<file path="src/rtl/l2_response_receiver_pkg.sv">
// Shared L2 response bus definitions: op codes, unit codes and the decoded entry layout.
// Imported by l2_response_fifo users and l2_response_receiver.
package l2_response_receiver_pkg;

   localparam int NUM_CORES        = 2;
   localparam int CORE_INDEX_WIDTH = 1;
   localparam int ADDR_WIDTH       = 26;
   localparam int LINE_WIDTH       = 512;

   localparam logic [1:0] L2RSP_LOAD_ACK    = 2'd0;
   localparam logic [1:0] L2RSP_STORE_ACK   = 2'd1;
   localparam logic [1:0] L2RSP_DINVALIDATE = 2'd2;
   localparam logic [1:0] L2RSP_IINVALIDATE = 2'd3;

   localparam logic [1:0] UNIT_ICACHE = 2'd0;
   localparam logic [1:0] UNIT_DCACHE = 2'd1;
   localparam logic [1:0] UNIT_STBUF  = 2'd2;

   // One queued packet after decode; the action bits are exactly the strobes it fires.
   typedef struct packed {
      logic                  icache_fill;
      logic                  icache_inval;
      logic                  dcache_fill;
      logic                  dcache_update;
      logic                  dcache_inval;
      logic                  store_ack;
      logic                  load_wake;
      logic                  wake_unit;
      logic [1:0]            strand;
      logic                  status;
      logic [ADDR_WIDTH-1:0] address;
      logic [1:0]            way;
      logic [LINE_WIDTH-1:0] data;
   } rsp_entry_t;

   localparam int ENTRY_WIDTH = $bits(rsp_entry_t);

endpackage

</file>
<file path="src/rtl/l2_response_fifo.sv">
// Generic-width synchronous FIFO with occupancy count and full/empty flags.
// An enqueue into a full FIFO is taken only when a dequeue happens in the same cycle.
module l2_response_fifo #(
   parameter int WIDTH = 8,
   parameter int DEPTH = 4
) (
   input  logic                     clk,
   input  logic                     reset,
   input  logic                     enq,
   input  logic                     deq,
   input  logic [WIDTH-1:0]         wr_data,
   output logic [WIDTH-1:0]         rd_data,
   output logic [$clog2(DEPTH):0]   count,
   output logic                     full,
   output logic                     empty
);

   localparam int PTR_W = $clog2(DEPTH);
   localparam int CNT_W = PTR_W + 1;

   logic [WIDTH-1:0] mem [DEPTH];
   logic [PTR_W-1:0] wr_ptr;
   logic [PTR_W-1:0] rd_ptr;
   logic             do_enq;
   logic             do_deq;

   assign full    = (count == CNT_W'(DEPTH));
   assign empty   = (count == '0);
   assign do_deq  = deq & ~empty;
   assign do_enq  = enq & (~full | do_deq);
   assign rd_data = mem[rd_ptr];

   always_ff @(posedge clk or posedge reset) begin
      if (reset) begin
         wr_ptr <= '0;
         rd_ptr <= '0;
         count  <= '0;
      end else begin
         if (do_enq) wr_ptr <= wr_ptr + PTR_W'(1);
         if (do_deq) rd_ptr <= rd_ptr + PTR_W'(1);
         count <= count + CNT_W'(do_enq) - CNT_W'(do_deq);
      end
   end

   // Storage is left unreset; consumers qualify the head with empty.
   always_ff @(posedge clk) begin
      if (do_enq) mem[wr_ptr] <= wr_data;
   end

endmodule

</file>
<file path="src/rtl/l2_response_receiver.sv">
// Core-side L2 response receiver: decodes relevant packets, queues them in order and dispatches them.
// Optional macro L2RSP_OVERFLOW_CHECK_EN builds a sticky overflow_err flag for dropped packets.
module l2_response_receiver
   import l2_response_receiver_pkg::*;
#(
   parameter int CORE_ID    = 0,
   parameter int FIFO_DEPTH = 4,
   parameter int SET_BITS   = 6
) (
   input  logic                          clk,
   input  logic                          reset,
   input  logic                          l2rsp_valid,
   input  logic                          l2rsp_status,
   input  logic [CORE_INDEX_WIDTH-1:0]   l2rsp_core,
   input  logic [1:0]                    l2rsp_unit,
   input  logic [1:0]                    l2rsp_strand,
   input  logic [1:0]                    l2rsp_op,
   input  logic [NUM_CORES-1:0]          l2rsp_update,
   input  logic [NUM_CORES*2-1:0]        l2rsp_way,
   input  logic [ADDR_WIDTH-1:0]         l2rsp_address,
   input  logic [LINE_WIDTH-1:0]         l2rsp_data,
   input  logic                          dcache_wr_ready,
   output logic [SET_BITS-1:0]           rsp_set,
   output logic [ADDR_WIDTH-SET_BITS-1:0] rsp_tag,
   output logic [1:0]                    rsp_way,
   output logic [LINE_WIDTH-1:0]         rsp_data,
   output logic                          icache_fill,
   output logic                          icache_inval,
   output logic                          dcache_fill,
   output logic                          dcache_update,
   output logic                          dcache_inval,
   output logic                          store_ack_valid,
   output logic [1:0]                    store_ack_strand,
   output logic                          store_ack_status,
   output logic                          load_wake_valid,
   output logic                          load_wake_unit,
   output logic [1:0]                    load_wake_strand,
   output logic                          overflow_err
);

   localparam int CNT_W = $clog2(FIFO_DEPTH) + 1;

   rsp_entry_t       decoded;
   rsp_entry_t       head;
   logic             mine;
   logic             upd;
   logic             has_action;
   logic             accept;
   logic             dequeue;
   logic             head_valid;
   logic             fifo_full;
   logic             fifo_empty;
   logic [CNT_W-1:0] fifo_count;

   assign mine = (l2rsp_core == CORE_INDEX_WIDTH'(CORE_ID));
   assign upd  = l2rsp_update[CORE_ID];

   always_comb begin
      decoded         = '0;
      decoded.strand  = l2rsp_strand;
      decoded.status  = l2rsp_status;
      decoded.address = l2rsp_address;
      decoded.way     = l2rsp_way[CORE_ID*2 +: 2];
      decoded.data    = l2rsp_data;
      case (l2rsp_op)
         L2RSP_LOAD_ACK: begin
            if (mine && l2rsp_unit == UNIT_ICACHE) begin
               decoded.icache_fill = 1'b1;
               decoded.load_wake   = 1'b1;
            end else if (mine && l2rsp_unit == UNIT_DCACHE) begin
               decoded.dcache_fill = 1'b1;
               decoded.load_wake   = 1'b1;
               decoded.wake_unit   = 1'b1;
            end
         end
         L2RSP_STORE_ACK: begin
            decoded.dcache_update = upd;
            decoded.store_ack     = mine;
         end
         L2RSP_DINVALIDATE: begin
            decoded.dcache_inval = upd;
            decoded.store_ack    = mine;
            decoded.status       = 1'b1;
         end
         default: begin
            decoded.icache_inval = 1'b1;
            decoded.store_ack    = mine;
            decoded.status       = 1'b1;
         end
      endcase
   end

   assign has_action = decoded.icache_fill | decoded.icache_inval | decoded.dcache_fill |
                       decoded.dcache_update | decoded.dcache_inval | decoded.store_ack;
   assign accept     = l2rsp_valid & has_action & (~fifo_full | dequeue);

   l2_response_fifo #(
      .WIDTH (ENTRY_WIDTH),
      .DEPTH (FIFO_DEPTH)
   ) u_fifo (
      .clk     (clk),
      .reset   (reset),
      .enq     (accept),
      .deq     (dequeue),
      .wr_data (decoded),
      .rd_data (head),
      .count   (fifo_count),
      .full    (fifo_full),
      .empty   (fifo_empty)
   );

   // Entries carrying an array write wait for the dcache port; everything else leaves immediately.
   assign head_valid = ~fifo_empty;
   assign dequeue    = head_valid & (~(head.dcache_fill | head.dcache_update) | dcache_wr_ready);

   assign icache_fill      = dequeue & head.icache_fill;
   assign icache_inval     = dequeue & head.icache_inval;
   assign dcache_fill      = dequeue & head.dcache_fill;
   assign dcache_update    = dequeue & head.dcache_update;
   assign dcache_inval     = dequeue & head.dcache_inval;
   assign store_ack_valid  = dequeue & head.store_ack;
   assign store_ack_strand = dequeue ? head.strand : 2'b00;
   assign store_ack_status = dequeue & head.status;
   assign load_wake_valid  = dequeue & head.load_wake;
   assign load_wake_unit   = dequeue & head.wake_unit;
   assign load_wake_strand = dequeue ? head.strand : 2'b00;

   assign rsp_set  = head_valid ? head.address[SET_BITS-1:0] : '0;
   assign rsp_tag  = head_valid ? head.address[ADDR_WIDTH-1:SET_BITS] : '0;
   assign rsp_way  = head_valid ? head.way : 2'b00;
   assign rsp_data = head_valid ? head.data : '0;

`ifdef L2RSP_OVERFLOW_CHECK_EN
   logic drop;
   assign drop = l2rsp_valid & has_action & (fifo_count == CNT_W'(FIFO_DEPTH)) & ~dequeue;

   // Sticky until reset so software can see that a response was ever lost.
   always_ff @(posedge clk or posedge reset) begin
      if (reset)     overflow_err <= 1'b0;
      else if (drop) overflow_err <= 1'b1;
   end
`else
   assign overflow_err = 1'b0;
`endif

endmodule

</file>
<file path="config.mk">
export PLATFORM = asap7
export DESIGN_NAME = l2_response_receiver
export DESIGN_NICKNAME = d
export VERILOG_FILES = /design/src/rtl/l2_response_receiver_pkg.sv /design/src/rtl/l2_response_fifo.sv /design/src/rtl/l2_response_receiver.sv
export SDC_FILE = /design/constraint.sdc
export NUM_CORES = 2
export LEC_CHECK = 0
export ABC_AREA = 1
export BUFFER_PORTS_ARGS = -buffer_cell BUFx3_ASAP7_75t_R
export CAP_MARGIN = 0
export CORE_AREA = 1 1 60.2 60.4
export CORNER = WC
export DETAILED_ROUTE_END_ITERATION = 7
export DIE_AREA = 0 0 61.2 61.4
export MAX_ROUTING_LAYER = M5
export PLACE_DENSITY_LB_ADDON = 0.1
export SLEW_MARGIN = 15
export SYNTH_ARGS = -nofsm -noshare
export SYNTH_HDL_FRONTEND = slang
export SYNTH_SLANG_ARGS = --single-unit
</file>
<file path="constraint.sdc">
# times in ps, capacitances in fF
create_clock -name clk -period 1030 [get_ports clk]
set_clock_uncertainty 20 [all_clocks]
set_input_delay 206 -clock clk [delete_from_list [all_inputs] [get_ports clk]]
set_output_delay 206 -clock clk [all_outputs]
set_load 0.5 [all_outputs]
</file>
Word-level counts from Yosys, hierarchy flattened
Memories as Yosys holds them, arrays and structs flattened.
Index checks and enable logic that the tools add are counted.
{"block": "totals", "ramBits": 2204, "in_bits": 556, "memories": 1, "ff_bits": 7}
{"name": "u_fifo.mem", "words": 4, "word_bits": 551, "read_ports": 1, "rd_ports_with_merged_regs": 0, "write_ports": 1, "line": "l2_response_fifo.sv:21", "rtl": "logic [WIDTH-1:0] mem [DEPTH];"}
{"block": "classes", "n_reduce_logical": 7, "n_addsub": 4, "eq_ne": 4, "n_mux": 21, "bitwise_logic": 27}
{"op": "$mux W512", "n": 1}
{"op": "$mux W20", "n": 1}
{"op": "$and A1 B1 Y1", "n": 14}
{"op": "$mux W1", "n": 14}
{"op": "$or A1 B1 Y1", "n": 9}
{"op": "$mux W2", "n": 4}
{"op": "$mux W6", "n": 1}
{"op": "$add A2 B1 Y2 const B", "n": 2}
{"op": "$eq A2 B1 Y1 const B", "n": 2}
{"op": "$logic_not A2 Y1", "n": 2}
{"op": "$not A1 Y1", "n": 4}
{"op": "$add A3 B1 Y3", "n": 1}
{"op": "$eq A3 B3 Y1 const B", "n": 1}
{"op": "$logic_not A3 Y1", "n": 1}
{"op": "$reduce_or A3 Y1", "n": 1}
{"op": "$sub A3 B1 Y3", "n": 1}
{"op": "$eq A2 B2 Y1 const B", "n": 1}
{"op": "$logic_and A1 B1 Y1", "n": 2}
{"op": "$reduce_or A2 Y1", "n": 1}

Logic depth before layout (Yosys ltp)
{"block": "depth", "word_depth": 14, "ltp_mapped": 14}

Hierarchy
From an unflattened synthesis, not the netlist that was laid out.
{"block": "unflattened", "hier_cells": 11709, "area_unflattened_um2": 1509.467}
{"mod": "l2_response_fifo", "area_each_um2": 1448.858, "cells_per_inst": 11068, "seq_area_each_um2": 645.340, "n_inst": 1}
{"mod": "l2_response_receiver", "area_each_um2": 60.609, "cells_per_inst": 641, "seq_area_each_um2": 0.000, "n_inst": 1}

Least setup slack after synthesis
Ideal clock, no wire load.
{"block": "synth_timing", "path_type": "register -> output", "start": "reg u_fifo.rd_ptr[0]", "end": "out store_ack_strand[0]", "path_stages_with_launch": 11, "arrival_ps": 422.1, "required_ps": 804.0, "slack_ps": 381.9, "n_path_buf": 3, "path_cell_list": "DFFASRHQNx1 INVx2 BUFx3 NAND2x1 AOI21x1 NOR2x1 AOI21x1 NOR2x1 BUFx2 OA21x2 BUFx2"}
{"block": "synth_via", "elab_chain_len": 6}
{"element": "start, declared", "line": "l2_response_fifo.sv:23", "rtl": "logic [PTR_W-1:0] rd_ptr;"}
{"element": "start signal, assigned", "line": "l2_response_fifo.sv:40", "rtl": "if (do_deq) rd_ptr <= rd_ptr + PTR_W'(1);"}
{"element": "$mem_v2 Z4 W551 (*)"}
{"element": "$or A1 B1 Y1", "line": "l2_response_receiver.sv:114", "rtl": "assign dequeue = head_valid & (~(head.dcache_fill | head.dcache_update) | dcache_wr_ready);"}
{"element": "$not A1 Y1", "line": "l2_response_receiver.sv:114"}
{"element": "$or A1 B1 Y1", "line": "l2_response_receiver.sv:114"}
{"element": "$and A1 B1 Y1", "line": "l2_response_receiver.sv:114"}
{"element": "$mux W2 (*)"}
{"element": "end, declared", "line": "l2_response_receiver.sv:33", "rtl": "output logic [1:0] store_ack_strand,"}
Mark *: on every way between the ends. The rest lies on a longest branch, timed or not.

Worst setup path in the final report
{"block": "layout_timing", "start": "reg u_fifo.rd_ptr[0]", "end": "out rsp_data[324]"}
{"block": "layout_via", "elab_chain_len": 2}
{"element": "$mem_v2 Z4 W551"}
{"element": "$mux W512", "line": "l2_response_receiver.sv:131", "rtl": "assign rsp_data = head_valid ? head.data : '0;"}
{"element": "end, declared", "line": "l2_response_receiver.sv:26", "rtl": "output logic [LINE_WIDTH-1:0] rsp_data,"}
Every way passes these cells.

==> qor.txt <==
Setup Slack @ Placement -> 160 ps
Max-slew violations -> 1
First-pass GRT wire length -> 70,500 um
WP data required -> 804 ps
PnR worst setup slack -> 51.6 ps
Worst hold slack -> 40.1 ps
Synthesized area per cell -> 0.127 um^2
Clock sinks -> 2,207
Commonest cells post-synth -> AO21x1, DFFHQNx1, OAI21x1
Period utilisation layout -> 95.0%
Post-synthesis sequential area ratio -> 37.7%
Htree depth -> 4
Synth area leader -> DFFHQNx1
CORE AREA -> 3500 um^2
Horiz. Die Dim -> 61.2 um
Number of global-route vias before repair -> 114,000
Area grow syn2layout -> 7.55%
Peak supply drop -> 0.00314 V
Worst skew pair latency -> 162 ps
Share of layout cells above drive strength 1 -> 12.7%
Root Buffer -> BUFx16f
Startpoint types -> flip-flop
Gate Count Post-Synth -> 13,500
Post-synth top flop -> DFFHQNx1
IO Count -> 1,110
CP arrival -> 752 ps
Routed WL -> 48,800 um
Ys async rst share -> 0.317%
Row count -> 219
Power density of the placed cells -> 7310 nW/um^2
DRT iter0 DRCs -> 2,048
Hold-fix buffers at CTS -> 0
Fin crit period -> 978 ps
Fill cell count -> 17,500
Worst reg-to-reg setup slack -> 116 ps
Max FO, Critical Path -> 50
Crit path kind -> flip-flop to output port
GP Congestion -> 0.633
Failing checks -> slew limit
Hold crit path type -> input port to asynchronous set/reset pin
M4 wire len -> 5760 um
Clk buf depth -> 4
Synth cell types -> 28
Max-cap violations -> 0
#FFs+latches synth -> 2,207
Relative slew slack -> -0.00600%
Largest net degree at the start of global routing -> 113
Port Buffers -> 1,105
Via density -> 8.64
Worst slew pin tran -> 320 ps
Cells on worst reg2reg path -> 11
M2 wire length -> 18,000 um
Outcome -> complete, but fails checks
Final #Nets -> 14,400
DIE AREA -> 3760 um^2
N_diodes -> 0
Most common cell in the netlist -> AO21x1
DR WL/cell -> 3.35 um
DR pass1 iterations -> 6
Via Count -> 126,000
GRT Total Usage -> 19.5%
CTS clock-pin slew for the worst setup and hold paths -> 23 ps
Setup Viol. Count Final -> 0
Critical path capture point type -> output port
DR WL M3 -> 23,100 um
DRC viols -> 0
CTS tree -> built
Yosys warns -> 1
Unrepaired setup endpoints after global routing -> false
Post-DP HPWL -> 30,700 um
Hold Vio Cnt, Final -> 0
Routed Antenna Nets -> 0
Leak -> 19,600 nW
Die Ht -> 61.4 um
Global route overflow -> 0
Pwr Total -> 13.5 mW
Fmax -> 1020 MHz
Synth Cell Area -> 1710 um^2
Initial Util -> 48.9%
Share of the synthesized area in the top cell type -> 37.5%
Top cells by area, synth -> DFFHQNx1, AO21x1, OAI21x1
CTS Buf Count -> 137
[worst max-delay path, cell delays in order (launching register included)]
cell and delay (ps):
DFFASRHQNx1 120, INVx6 68, BUFx6f 89, BUFx5 100, AO21x1 54, AO21x1 29, AOI21x1 23, BUFx3 40
[path summary, 6_finish.rpt]
check | to | start
max | rsp_data[324] | u_fifo.rd_ptr[0]
min | u_fifo.count[1] | reset
max reg2reg | u_fifo.mem[1][70] | u_fifo.rd_ptr[0]
min reg2reg | u_fifo.mem[1][548] | u_fifo.mem[1][548]
max in group asynchronous | u_fifo.rd_ptr[0] | reset
min in group clk | u_fifo.mem[1][548] | u_fifo.mem[1][548]
[metrics by stage]
step                      TNS (ps)  cells  util (%)  area, um^2
after floorplan                  0  13500         -        1710
after global placement           0  14300      50.3        1760
after detailed placement         0  14300      50.3        1760
after CTS                   -0.298  14500      52.5        1830
after global routing             0  14600      52.6        1840
final                            0  14600      52.6        1840
[per-layer routing]
layer | GRT usage [%] | vias to the layer above | share of wire (%)
M1 | - | 45300 | -
M2 | 35.2 | 71100 | 37
M3 | 30.1 | 8242 | 47
M4 | 4.36 | 1012 | 12
M5 | 3.40 | 0 | 3.8
M6 | - | 0 | 0
M7 | - | - | 0
[registers in the layout, indices dropped and copies added (netlist names)]
signal,flops
u_fifo.count,3
u_fifo.rd_ptr,2
u_fifo.mem,2200
u_fifo.wr_ptr,2
[power breakdown]
group          switching [mW]  internal (mW)
registers               0.502           3.84
clock network           0.744           1.23
logic                    4.08           3.04
total                    5.32           8.11
[kinds of logic (layout without fill, tap and decap cells)]
group | Yosys count | in the layout | synth area share [%]
AO/OA/AOI/OAI | 6043 | 6043 | 35.6
other | 2 | 8 | 0.00512
XOR/XNOR | 8 | 8 | 0.0750
flip-flops | 2207 | 2207 | 37.7
AND/OR/NAND/NOR | 2247 | 2247 | 16.2
buffers and inverters | 2944 | 3378 | 10.4
adder cells (fa/ha/maj) | 2 | 2 | 0.0196
[cell type report]
cell class	count	area, um^2	share of cell area, %
clock buffer	209	71.6	3.89
clock inverter	25	2.86	0.155
inverter	1662	72.9	3.96
multi-input combinational	8300	888	48.3
sequential	2207	644	35.0
tap	659	19.2	1.04
tie	8	0.350	0.0190
timing repair buffer	1481	140	7.59
timing repair inverter	1	0.0875	0.00476
[cells in the final DEF, fill, tap and decap left out, types with 26 or more instances in the layout]
| cell type | instances |
|---|---|
| NAND2x1 | 1106 |
| BUFx24 | 134 |
| BUFx3 | 1169 |
| DFFHQNx1 | 2200 |
| BUFx2 | 120 |
| AO21x1 | 3260 |
| BUFx5 | 90 |
| INVx1 | 1659 |
| AOI21x1 | 563 |
| NAND3x1 | 1100 |
| BUFx6f | 103 |
| BUFx16f | 26 |
| OAI21x1 | 2195 |
[timing repair]
item                                    4_1_cts  5_1_grt
cloned                                        0        1
endpoints found under the setup margin       41       20
setup buffers                                 0        3
gates resized for setup                       4        1
(Power assumes the default switching activity.)
